## config.mk

```make
export PLATFORM = asap7
export DESIGN_NAME = uart_sys_ctrl
export DESIGN_NICKNAME = d
export VERILOG_FILES = /design/src/rtl/uart_sys_ctrl.sv
export SDC_FILE = /design/constraint.sdc
export NUM_CORES = 1
export LEC_CHECK = 0
export BUFFER_PORTS_ARGS = -buffer_cell BUFx2_ASAP7_75t_R
export CAP_MARGIN = 20
export CORE_UTILIZATION = 43
export CORNER = BC
export DETAILED_ROUTE_END_ITERATION = 6
export PLACE_DENSITY = 0.7
export SYNTH_ARGS = -nofsm -noshare
export SYNTH_HDL_FRONTEND = slang
export SYNTH_SLANG_ARGS = --single-unit
```

## constraint.sdc

```tcl
# times in ps, capacitances in fF
create_clock -name CLK -period 142 [get_ports CLK]
set_input_delay 28.4 -clock CLK [delete_from_list [all_inputs] [get_ports CLK]]
set_output_delay 28.4 -clock CLK [all_outputs]
set_load 5 [all_outputs]
```

## src/rtl/uart_sys_ctrl.sv

```systemverilog
// System-side UART command responder: parses write/read frames from the UART
// receiver, drives the register file, and returns read data or an error byte.
module uart_sys_ctrl #(
    parameter int                    DATA_WIDTH = 8,
    parameter int                    ADDR_WIDTH = 4,
    parameter int                    RD_TIMEOUT = 15,
    parameter logic [DATA_WIDTH-1:0] WR_CMD     = 8'hAA,
    parameter logic [DATA_WIDTH-1:0] RD_CMD     = 8'hBB,
    parameter logic [DATA_WIDTH-1:0] ERR_BYTE   = 8'hEE
) (
    input  logic                  CLK,
    input  logic                  RST,
    input  logic [DATA_WIDTH-1:0] RX_P_DATA,
    input  logic                  RX_D_VLD,
    input  logic                  TX_BUSY,
    input  logic [DATA_WIDTH-1:0] RF_RD_DATA,
    input  logic                  RF_RD_DATA_VLD,
    output logic [ADDR_WIDTH-1:0] RF_ADDR,
    output logic [DATA_WIDTH-1:0] RF_WR_DATA,
    output logic                  RF_WR_EN,
    output logic                  RF_RD_EN,
    output logic [DATA_WIDTH-1:0] TX_P_DATA,
    output logic                  TX_D_VLD
);

    localparam int              CNT_W    = $clog2(RD_TIMEOUT + 1);
    // Last wait cycle: the counter reaches RD_TIMEOUT when leaving it
    localparam logic [CNT_W-1:0] CNT_LAST = CNT_W'(RD_TIMEOUT - 1);

    typedef enum logic [2:0] {
        IDLE    = 3'd0,
        WR_ADDR = 3'd1,
        WR_DATA = 3'd2,
        RD_ADDR = 3'd3,
        RD_WAIT = 3'd4,
        TX_SEND = 3'd5
    } state_t;

    state_t                state_r,      state_s;
    logic [CNT_W-1:0]      cnt_r,        cnt_s;
    logic [ADDR_WIDTH-1:0] rf_addr_r,    rf_addr_s;
    logic [DATA_WIDTH-1:0] rf_wr_data_r, rf_wr_data_s;
    logic                  rf_wr_en_r,   rf_wr_en_s;
    logic                  rf_rd_en_r,   rf_rd_en_s;
    logic [DATA_WIDTH-1:0] tx_p_data_r,  tx_p_data_s;
    logic                  tx_d_vld_r,   tx_d_vld_s;

    // Next-state and next-output decode; strobes default low, data holds
    always_comb begin
        state_s      = state_r;
        cnt_s        = cnt_r;
        rf_addr_s    = rf_addr_r;
        rf_wr_data_s = rf_wr_data_r;
        rf_wr_en_s   = 1'b0;
        rf_rd_en_s   = 1'b0;
        tx_p_data_s  = tx_p_data_r;
        tx_d_vld_s   = 1'b0;
        case (state_r)
            IDLE: begin
                if (RX_D_VLD && (RX_P_DATA == WR_CMD)) begin
                    state_s = WR_ADDR;
                end else if (RX_D_VLD && (RX_P_DATA == RD_CMD)) begin
                    state_s = RD_ADDR;
                end else begin
                    state_s = IDLE;
                end
            end
            WR_ADDR: begin
                if (RX_D_VLD) begin
                    rf_addr_s = RX_P_DATA[ADDR_WIDTH-1:0];
                    state_s   = WR_DATA;
                end else begin
                    state_s   = WR_ADDR;
                end
            end
            WR_DATA: begin
                if (RX_D_VLD) begin
                    rf_wr_data_s = RX_P_DATA;
                    rf_wr_en_s   = 1'b1;
                    state_s      = IDLE;
                end else begin
                    state_s      = WR_DATA;
                end
            end
            RD_ADDR: begin
                if (RX_D_VLD) begin
                    rf_addr_s  = RX_P_DATA[ADDR_WIDTH-1:0];
                    rf_rd_en_s = 1'b1;
                    cnt_s      = {CNT_W{1'b0}};
                    state_s    = RD_WAIT;
                end else begin
                    state_s    = RD_ADDR;
                end
            end
            RD_WAIT: begin
                // Returned data takes priority over an expiring timeout
                if (RF_RD_DATA_VLD) begin
                    tx_p_data_s = RF_RD_DATA;
                    state_s     = TX_SEND;
                end else if (cnt_r == CNT_LAST) begin
                    cnt_s       = cnt_r + CNT_W'(1);
                    tx_p_data_s = ERR_BYTE;
                    state_s     = TX_SEND;
                end else begin
                    cnt_s       = cnt_r + CNT_W'(1);
                    state_s     = RD_WAIT;
                end
            end
            TX_SEND: begin
                if (!TX_BUSY) begin
                    tx_d_vld_s = 1'b1;
                    state_s    = IDLE;
                end else begin
                    state_s    = TX_SEND;
                end
            end
            default: begin
                state_s = IDLE;
            end
        endcase
    end

    // State, timeout counter and registered outputs
    always_ff @(posedge CLK or negedge RST) begin
        if (!RST) begin
            state_r      <= IDLE;
            cnt_r        <= {CNT_W{1'b0}};
            rf_addr_r    <= {ADDR_WIDTH{1'b0}};
            rf_wr_data_r <= {DATA_WIDTH{1'b0}};
            rf_wr_en_r   <= 1'b0;
            rf_rd_en_r   <= 1'b0;
            tx_p_data_r  <= {DATA_WIDTH{1'b0}};
            tx_d_vld_r   <= 1'b0;
        end else begin
            state_r      <= state_s;
            cnt_r        <= cnt_s;
            rf_addr_r    <= rf_addr_s;
            rf_wr_data_r <= rf_wr_data_s;
            rf_wr_en_r   <= rf_wr_en_s;
            rf_rd_en_r   <= rf_rd_en_s;
            tx_p_data_r  <= tx_p_data_s;
            tx_d_vld_r   <= tx_d_vld_s;
        end
    end

    assign RF_ADDR    = rf_addr_r;
    assign RF_WR_DATA = rf_wr_data_r;
    assign RF_WR_EN   = rf_wr_en_r;
    assign RF_RD_EN   = rf_rd_en_r;
    assign TX_P_DATA  = tx_p_data_r;
    assign TX_D_VLD   = tx_d_vld_r;

endmodule

```

; ---- Word-level counts from Yosys, hierarchy flattened
; Index checks and enable logic that the tools add are counted.
; W data, S select, Z words.
[word_totals]
inputBits = 21
ff_bits = 30
output_inout_bits = 23
[classes]
addsub = 1
n_reduce_logical = 10
n_eq_ne = 10
mux = 19
[ops]
columns = op, n
row1 = $pmux W3 S6, 1
row2 = $eq A8 B8 Y1 const B, 2
row3 = $mux W8, 2
row4 = $mux W2, 4
row5 = $mux W4, 2
row6 = $pmux W4 S2, 1
row7 = $mux W1, 7
row8 = $eq A3 B2 Y1 const B, 2
row9 = $eq A3 B3 Y1 const B, 2
row10 = $mux W3, 2
row11 = $reduce_and A2 Y1, 3
row12 = $add A4 B1 Y4 const B, 1
row13 = $eq A4 B4 Y1 const B, 1
row14 = $ne A2 B2 Y1 const B, 2
row15 = $reduce_bool A2 Y1, 2
row16 = $eq A3 B1 Y1 const B, 1
row17 = $logic_not A3 Y1, 1
row18 = $reduce_and A3 Y1, 1
row19 = $logic_and A1 B1 Y1, 2
row20 = $reduce_or A2 Y1, 1

; ---- Depth between registers and ports, before layout
; Gate-level depths: netlist (run 1).
[logic_depth]
depth_word = 5
ltp_mapped = 7
mapped_depth_nobuf = 4

; ---- Worst setup path after synthesis (run 1)
; OpenSTA, ideal clock, no wires.
[synth_path]
path_kind = register to register
start = reg state_r[2]
end = reg cnt_r[3]
stages_incl_launch_ff = 6
setup_time_ps = 14.7
synth_period_minus_slack_ps = 148.9
arrival_time_ps = 134.2
required_ps = 127.3
slack_ps = -6.9
path_cell_list = DFFASRHQNx1 BUFx3 INVx1 AND4x1 AND5x1 OR3x1
[synth_between]
elab_chain_len = 3
word_cells_on_any_way = 7
[synth_rtl]
columns = element, line
row1 = start: declaration, 39  ; state_t state_r, state_s;
row2 = start signal: assignment, 135  ; state_r <= state_s;
row3 = $eq A3 B3 Y1 or $eq A3 B2 Y1 (tied branches), 58  ; case (state_r)
row4 = $ne A2 B2 Y1 (no line) or $reduce_bool A2 Y1 (tied branches), n/a
row5 = $reduce_and A3 Y1 (no line), n/a
row6 = end signal: assignment, 127  ; cnt_r <= {CNT_W{1'b0}};
row7 = end signal: assignment, 136  ; cnt_r <= cnt_s;
row8 = end: declaration, 40  ; logic [CNT_W-1:0] cnt_r, cnt_s;
; Several ways; a longest one is shown, not always the timed one.
; A chain may end at the register's enable or synchronous reset.

; ---- Final worst setup path (run 1)
[layout_path]
start = reg state_r[2]
end = reg cnt_r[2]
; Same word-level chain as after synthesis.

==> out/qor.yml, run 1 <==
outcome:
  outcome: "finished with violations"
  violations: "setup timing"
grt:
  grt_pass1_wl_um: 729
  grt_max_degree: 31
  grt_pass1_vias: 1625
  grt_util_all_layers: 0.0676
  overflow: 0
clock_tree:
  cts_tree: "built"
  hold_buffers: 0
  path_clk_slew_ps: 22
  cts_buffer_depth: 2
  numCtsBuffers: 5
  cts_sinks: 30
  htreeDepth: 2
  clock_latency_ps: 36
  cts_root_buf: "BUFx2"
sta:
  worst_slack_ps: -11.1
  finalSetupViolations: 28
  slew_headroom: 0.695
  period_minus_slack_ps: 153
  slew_viol_final: 0
  fmaxAchievable_ghz: 6.53
  tightest_slew_ps: 97.8
  fin_worst_skew_ps: 2.28
  hold_viol_final: 0
  period_share: 1.08
  rsz0062_at_grt: "yes"
routing:
  drtIter0Drc: 19
  ant_nets: 0
  vias: 1773
  drc: 0
  wl_per_cell_um: 1.39
  vias_per_cell: 5.52
  drt-total-wl_um: 447
  dr.pass1.iters: 2
critical_path:
  cp_data_arrival_time_ps: 188
  worstSetupEndpointType: "flip-flop"
  cp.required_ps: 177
  startpoint_type: "flip-flop"
  crit_type: "reg2reg"
  cp_max_fo: 5
pwr:
  power.density_nw_per_um2: 25900
  vdd_ir_drop_max_uv: 4780
  p_leak_nw: 19.7
synth:
  syn_avg_cell_area_um2: 0.139
  syn_area_um2: 21.9
  ys_seq_elements: 30
  yosys_warnings: 1
  yosysUniqueCellTypes: 29
  synthCells: 157
  seq_area_frac_synth: 0.520
run:
  maxCapViolCount: 0
cells_and_area:
  antenna_cells: 0
  nFillCells: 284
  final_util: 0.640
  syn_to_final_growth_pct: 45.2
  final-seq-area_um2: 11.4
  layout-drive-gt1-share: 0.401
  fin_nets: 289
  multiInputGateArea_um2: 7.71
place:
  hpwl_um: 326
  portBuffers: 43
  gp_congestion: 0.508
  place_worst_setup_slack_ps: -6.89
die:
  std_cell_rows: 26
  die_area_um2: 83.4
  die_w_um: 9.13
  initial_utilization: 0.441
  core_um2: 49.7
  die_h_um: 9.13
  ioPinCount: 44
worst_hold_path:
  min_path_type: "in2reg"
==> synth_stat cells <==
| cell type | n | area [µm²] |
|---|---|---|
| XNOR2x2 | 1 | 0.160 |
| INVx5 | 1 | 0.102 |
| AO21x1 | 16 | 1.40 |
| NAND2x1 | 2 | 0.175 |
| BUFx2 | 1 | 0.0729 |
| OA211x2 | 1 | 0.117 |
| AND5x1 | 1 | 0.117 |
| AO32x1 | 5 | 0.583 |
| OR2x2 | 2 | 0.175 |
| AND4x1 | 4 | 0.408 |
| INVx3 | 1 | 0.0729 |
| NOR2x1 | 13 | 1.14 |
| OR4x1 | 3 | 0.306 |
| OR3x1 | 4 | 0.350 |
| TIEHIx1 | 1 | 0.0437 |
| AO21x2 | 1 | 0.102 |
| BUFx6f | 4 | 0.583 |
| BUFx12f | 1 | 0.262 |
| AO222x2 | 1 | 0.175 |
| AND4x2 | 1 | 0.117 |
| AND3x1 | 12 | 1.05 |
| OA21x2 | 2 | 0.204 |
| INVx1 | 38 | 1.66 |
| OAI21x1 | 1 | 0.117 |
| BUFx3 | 2 | 0.175 |
| AND2x2 | 1 | 0.0875 |
| DFFASRHQNx1 | 30 | 11.4 |
| AOI21x1 | 6 | 0.700 |
| INVx2 | 1 | 0.0583 |
==> layout by cell type, fill, tap and decap left out, types with 2 or more instances in the layout <==
| cell | instances |
|---|---|
| OR4x1 | 3 |
| OR3x1 | 4 |
| AO21x1 | 16 |
| TIEHIx1 | 30 |
| AND3x1 | 11 |
| INVx1 | 37 |
| OR2x2 | 2 |
| DFFASRHQNx1 | 30 |
| BUFx2 | 38 |
| AO32x1 | 5 |
| BUFx3 | 46 |
| NOR2x1 | 12 |
| OA21x2 | 2 |
| BUFx6f | 5 |
| AOI21x1 | 6 |
| AND4x1 | 4 |
==> power breakdown <==
group          switching, mW  internal, mW  leakage (nW)
Clock                  0.106         0.135         0.641
Combinational          0.137         0.129          15.6
Sequential            0.0202         0.298          3.50
Total                  0.264         0.561          19.7
==> routing by layer <==
metal | vias up | track usage | wire length (µm)
M7 | - | 0 | 0
M6 | 0 | 0 | 0
M5 | 0 | 0.0380 | 34
M4 | 40 | 0.0254 | 35
M3 | 99 | 0.124 | 217
M2 | 940 | 0.146 | 159
M1 | 694 | - | -
==> what timing repair did <==
item | 4_1_cts | 5_1_grt
setup buffers | 11 | 8
gates resized for setup | 7 | 15
gates cloned | 3 | 0
setup endpoints to repair | 35 | 44
hold endpoints to repair | 0 | 0
pin swaps | 6 | 7
==> sequential cells by signal (all words and copies together) (netlist names) <==
| register | count |
|---|---|
| RF_ADDR | 4 |
| RF_RD_EN | 1 |
| RF_WR_DATA | 8 |
| RF_WR_EN | 1 |
| TX_D_VLD | 1 |
| TX_P_DATA | 8 |
| cnt_r | 4 |
| state_r | 3 |
==> kinds of logic (layout without fill, tap and decap cells) <==
family,Yosys count,count (layout),synth area share
xor gates and xnor gates,1,1,0.00733
DFF,30,30,0.520
and+or+nand+nor,43,43,0.179
AOI/OAI and AO/OA,33,33,0.155
buffers and inverters,49,132,0.137
other,1,30,0.00200
==> worst paths after layout <==
path,start,depth (start not counted),to,slack (ps)
max,state_r[2]$_DFF_PN0_,4,cnt_r[2]$_DFFE_PN0P_,-11
min,RX_P_DATA[1],2,RF_WR_DATA[1]$_DFFE_PN0P_,3
max reg2reg,state_r[2]$_DFF_PN0_,4,cnt_r[2]$_DFFE_PN0P_,-11
min in group asynchronous,RST,1,RF_ADDR[3]$_DFFE_PN0P_,3
min reg2reg,TX_P_DATA[0]$_DFFE_PN0P_,2,TX_P_DATA[0]$_DFFE_PN0P_,48
max in group asynchronous,RST,1,TX_P_DATA[0]$_DFFE_PN0P_,116
==> cell type report <==
cell class / count / area share
timing repair buffer: 83 / 0.223
clock buffer: 8 / 0.0266
multi-input combinational: 77 / 0.243
sequential: 30 / 0.358
tap: 52 / 0.0477
inverter: 41 / 0.0610
tie: 30 / 0.0413
==> through the flow <==
step / area, µm² / hold WS (ps) / std cells / TNS (ps) / power [mW]
after global placement: 28.5 / 39.4 / 291 / -45.6 / 0.545
after global routing: 31.8 / 0.110 / 321 / -270 / 0.851
after CTS: 30.8 / 1.84 / 313 / -146 / 0.812
after detailed placement: 28.5 / 39.6 / 291 / -59.3 / 0.547
after floorplan: 23.2 / 11.5 / 186 / -38.0 / 0.474
final: 31.8 / 2.77 / 321 / -175 / 0.825
==> critical path, stage by stage, from the launching register on <==
cell and delay, ps:
DFFASRHQNx1 50, BUFx6f 20, OR4x1 37, AO32x1 28
OA21x2 17
No activity file was read; power rests on OpenSTA's default activity.
==> run 2: changes to the inputs <==
- ABC_CLOCK_PERIOD_IN_PS: unset -> 142
- CORE_UTILIZATION: 43 -> 48
- PLACE_DENSITY: 0.7 -> 0.77
==> out/qor.yml, run 2 (same netlist as run 1, synthesis figures left out) <==
pwr:
  clockPowerShare: 0.295
  power.density_nw_per_um2: 26600
  p_leak_nw: 20.3
  p_sw_mw: 0.271
  vdd_ir_drop_max_uv: 6120
  sw_frac_of_total: 0.319
  p_total_mw: 0.848
  p_int_mw: 0.577
  p_seq_frac: 0.377
  comb_power_share: 0.328
sta:
  finalSetupTns_ps: -125
  rsz0062_at_grt: "yes"
  hold_viol_final: 0
  slew_viol_final: 0
  tightest_slew_ps: 94.3
  finalSetupViolations: 26
  period_minus_slack_ps: 151
  fin_worst_skew_ps: 2.83
  period_share: 1.06
  fmaxAchievable_ghz: 6.62
  slew_headroom: 0.705
  worst_slack_ps: -9.07
routing:
  wl_m3_um: 220
  ant_nets: 0
  routed.top_layer: "M5"
  drt-total-wl_um: 441
  wl_per_cell_um: 1.39
  drtIter0Drc: 46
  wl_m4_um: 45
  drc: 0
  wl_m2_um: 147
  dr.pass1.iters: 2
  vias_per_cell: 5.56
  vias: 1761
place:
  hpwl_um: 312
  portBuffers: 43
  place_worst_setup_slack_ps: -8.03
  place_area_um2: 28.3
  gp_congestion: 0.508
clock_tree:
  numCtsBuffers: 5
  cts_root_buf: "BUFx2"
  cts_buffer_depth: 2
  path_clk_slew_ps: 21
  clock_latency_ps: 37
  htreeDepth: 2
  cts_sinks: 30
  cts_tree: "built"
grt:
  grt_max_degree: 31
  overflow: 0
  grt_pass1_wl_um: 687
  grt_util_all_layers: 0.0707
  grt_pass1_vias: 1591
die:
  die_area_um2: 76.6
  std_cell_rows: 24
  initial_utilization: 0.504
  core_um2: 43.4
  die_h_um: 8.75
  die_w_um: 8.75
  ioPinCount: 44
cells_and_area:
  mostFrequentLayoutCells: "BUFx3, INVx1, BUFx2"
  antenna_cells: 0
  design_area_um2: 31.9
  syn_to_final_growth_pct: 45.8
  layout-drive-gt1-share: 0.409
  final_common_cell: "BUFx3"
  fin_nets: 290
  multiInputGateArea_um2: 7.74
  nFillCells: 245
  final-seq-area_um2: 11.4
worst_hold_path:
  min_path_type: "in2async"
critical_path:
  reg2reg_depth: 4
  cp_data_arrival_time_ps: 174
  slowest_stage: "DFFASRHQNx1"
  crit_type: "reg2reg"
  crit_cells: 4
  critPathMaxStageDelay_ps: 48
  critical_path.top_delay_family: "simple AND/OR/NAND/NOR gates"
  ff2ff_setup_slack_ps: -9
  cp_common_cell: "AND4x1"
  cp_max_fo: 4
  worstSetupEndpointType: "flip-flop"
  worstPathCellList: "BUFx2, AND4x1, AND4x1, AO32x1"
  startpoint_type: "flip-flop"
  cp.required_ps: 164
  cp_num_buf_inv: 1
run:
  maxCapViolCount: 0
outcome:
  violations: "setup timing"
  outcome: "finished with violations"
## run 2: area by class of cell
type,count,area share
Sequential cell,30,0.356
Multi-Input combinational cell,77,0.243
Timing Repair Buffer,84,0.229
Inverter,41,0.0603
Tap cell,48,0.0439
Tie cell,30,0.0411
Clock buffer,7,0.0261
## run 2: path summary, 6_finish.rpt
path,start,to
setup / recovery,state_r[2]$_DFF_PN0_,state_r[1]$_DFF_PN0_
hold / removal,RST,cnt_r[1]$_DFFE_PN0P_
setup reg to reg,state_r[2]$_DFF_PN0_,state_r[1]$_DFF_PN0_
hold reg to reg,TX_P_DATA[0]$_DFFE_PN0P_,TX_P_DATA[0]$_DFFE_PN0P_
max in group asynchronous,RST,RF_WR_DATA[3]$_DFFE_PN0P_
min in group CLK,RX_P_DATA[1],RF_WR_DATA[1]$_DFFE_PN0P_
## run 2: metrics by stage
step	std cells	hold WS (ps)	utilization
2_1_floorplan	186	11.5	-
3_3_place_gp	285	39.4	0.652
3_5_place_dp	285	39.6	0.652
4_1_cts	305	2.09	0.698
5_1_grt	317	2.06	0.735
6_report	317	3.77	0.735
## run 2: power groups by stage
stage          combinational, mW  clock (mW)  sequential, mW
4_1_cts                    0.234       0.252           0.321
3_5_place_dp               0.216           0           0.330
6_report                   0.278       0.250           0.320
3_3_place_gp               0.215           0           0.330
5_1_grt                    0.289       0.262           0.321
2_1_floorplan              0.146           0           0.328
## run 2: metal layers
metal | global-route usage | vias up
M7 | 0 | -
M6 | 0 | 0
M5 | 0.0342 | 0
M4 | 0.0316 | 32
M3 | 0.138 | 106
M2 | 0.145 | 928
M1 | - | 695
## run 2: what timing repair did
item / 4_1_cts / 5_1_grt
gates resized for setup: 4 / 22
endpoints found under the setup margin: 31 / 44
hold buffers: 0 / 1
pin swaps: 11 / 5
setup buffers: 11 / 10
endpoints found under the hold margin: 0 / 1
cloned: 2 / 1
## run 2: worst reg2reg max path: stages, from the launching register on
cell and delay [ps]:
DFFASRHQNx1 48, BUFx2 20, AND4x1 23, AND4x1 25, AO32x1 21
==> run 3: changes to the inputs <==
- SKIP_CTS_REPAIR_TIMING: unset -> 1
==> out/qor.yml, run 3 (same netlist as run 1, synthesis figures left out) <==
critical_path:
  r2r-start: "state_r[2]$_DFF_PN0_"
  crit_type: "reg2reg"
  cp_max_fo: 9
  cp_data_arrival_time_ps: 173
  worstSetupEndpointType: "flip-flop"
  cp.required_ps: 166
  startpoint_type: "flip-flop"
  cp-startpoint: "state_r[2]$_DFF_PN0_"
cells_and_area:
  design_area_um2: 30.9
  mostFrequentLayoutCells: "BUFx3, INVx1, BUFx2"
  antenna_cells: 0
  syn_to_final_growth_pct: 41.2
  final_common_cell: "BUFx3"
  fin_nets: 282
  stdcell_count: 309
  final_util: 0.712
  layout-drive-gt1-share: 0.387
clock_tree:
  htreeDepth: 2
  path_clk_slew_ps: 21
  cts_root_buf: "BUFx2"
  numCtsBuffers: 5
  cts_tree: "built"
  cts_sinks: 30
  clock_latency_ps: 37
  cts_buffer_depth: 2
sta:
  period_share: 1.05
  hold_viol_final: 0
  worst_slack_ps: -6.79
  slew_headroom: 0.698
  rsz0062_at_grt: "yes"
  finalSetupViolations: 20
  period_minus_slack_ps: 149
  slew_viol_final: 0
  tightest_slew_ps: 96.5
  fmaxAchievable_ghz: 6.72
  fin_worst_skew_ps: 2.87
worst_hold_path:
  min_path_type: "in2async"
grt:
  grt_max_degree: 31
  grt_util_all_layers: 0.0667
  overflow: 0
  grt_pass1_vias: 1493
  grt_pass1_wl_um: 648
place:
  hpwl_um: 312
  dp.cells: 285
  place_area_um2: 28.3
  portBuffers: 43
  gp_congestion: 0.508
routing:
  wl_m2_um: 145
  wl_per_cell_um: 1.37
  drc: 0
  dr.pass1.iters: 3
  wl_m4_um: 43
  drtIter0Drc: 38
  ant_nets: 0
  vias_per_cell: 5.53
  drt-total-wl_um: 424
  vias: 1708
  wl_m3_um: 205
pwr:
  p_sw_mw: 0.266
  comb_power_share: 0.318
  p_total_mw: 0.832
  p_int_mw: 0.566
  clockPowerShare: 0.299
  sw_frac_of_total: 0.320
  vdd_ir_drop_max_uv: 5420
  power.density_nw_per_um2: 26900
  p_seq_frac: 0.383
  p_leak_nw: 19.0
die:
  core_um2: 43.4
  die_area_um2: 76.6
  initial_utilization: 0.504
  die_h_um: 8.75
  std_cell_rows: 24
  ioPinCount: 44
  die_w_um: 8.75
run:
  maxCapViolCount: 0
outcome:
  violations: "setup timing"
  outcome: "finished with violations"
[run 3: cell types whose count changed in the layout (fill, tap and decap cells not counted), moves of 2 or more]
cell,previous run,this run
NOR2x2,2,0
NOR2x1,11,13
BUFx3,47,41
BUFx6f,7,5
[run 3: worst paths after layout]
kind | cells after the start | slack, ps | end
min in group CLK | 2 | 4 | RF_WR_DATA[1]$_DFFE_PN0P_
setup / recovery | 5 | -7 | cnt_r[3]$_DFFE_PN0P_
setup reg to reg | 5 | -7 | cnt_r[3]$_DFFE_PN0P_
hold reg to reg | 2 | 47 | TX_P_DATA[0]$_DFFE_PN0P_
max in group asynchronous | 1 | 116 | RF_WR_DATA[3]$_DFFE_PN0P_
hold / removal | 1 | 3 | cnt_r[1]$_DFFE_PN0P_
[run 3: power groups by stage]
stage / Clock, mW / Combinational, mW / Sequential, mW
2_1_floorplan: 0 / 0.146 / 0.328
3_3_place_gp: 0 / 0.215 / 0.330
3_5_place_dp: 0 / 0.216 / 0.330
4_1_cts: 0.252 / 0.217 / 0.323
5_1_grt: 0.262 / 0.276 / 0.320
6_report: 0.249 / 0.265 / 0.318
[run 3: worst max-delay path: stages (launching register included)]
cell         delay (ps)
DFFASRHQNx1          44
BUFx6f               19
INVx2                 9
AND4x1               25
AND5x1               27
OR3x1                12
[run 3: through the flow]
step	setup slack, ps	setup TNS [ps]	hold slack (ps)
final	-6.79	-75.4	3.42
after global routing	-9.15	-155	1.67
after CTS	-10.4	-123	2.09
after detailed placement	-8.03	-73.7	39.6
after global placement	-6.90	-63.4	39.4
after floorplan	-5.45	-38.0	11.5
[run 3: layout make-up]
cell class | count | area, µm²
Timing Repair Buffer | 76 | 6.50
Sequential cell | 30 | 11.4
Inverter | 41 | 1.91
Fill cell | 251 | 12.5
Tap cell | 48 | 1.40
Clock buffer | 7 | 0.831
Multi-Input combinational cell | 77 | 7.58
Tie cell | 30 | 1.31
[run 3: metal layers]
metal,up-vias,track usage,share of wire
M1,679,-,-
M2,888,0.137,0.34
M3,108,0.127,0.48
M4,33,0.0306,0.10
M5,0,0.0342,0.068
M6,0,0,0
M7,-,0,0
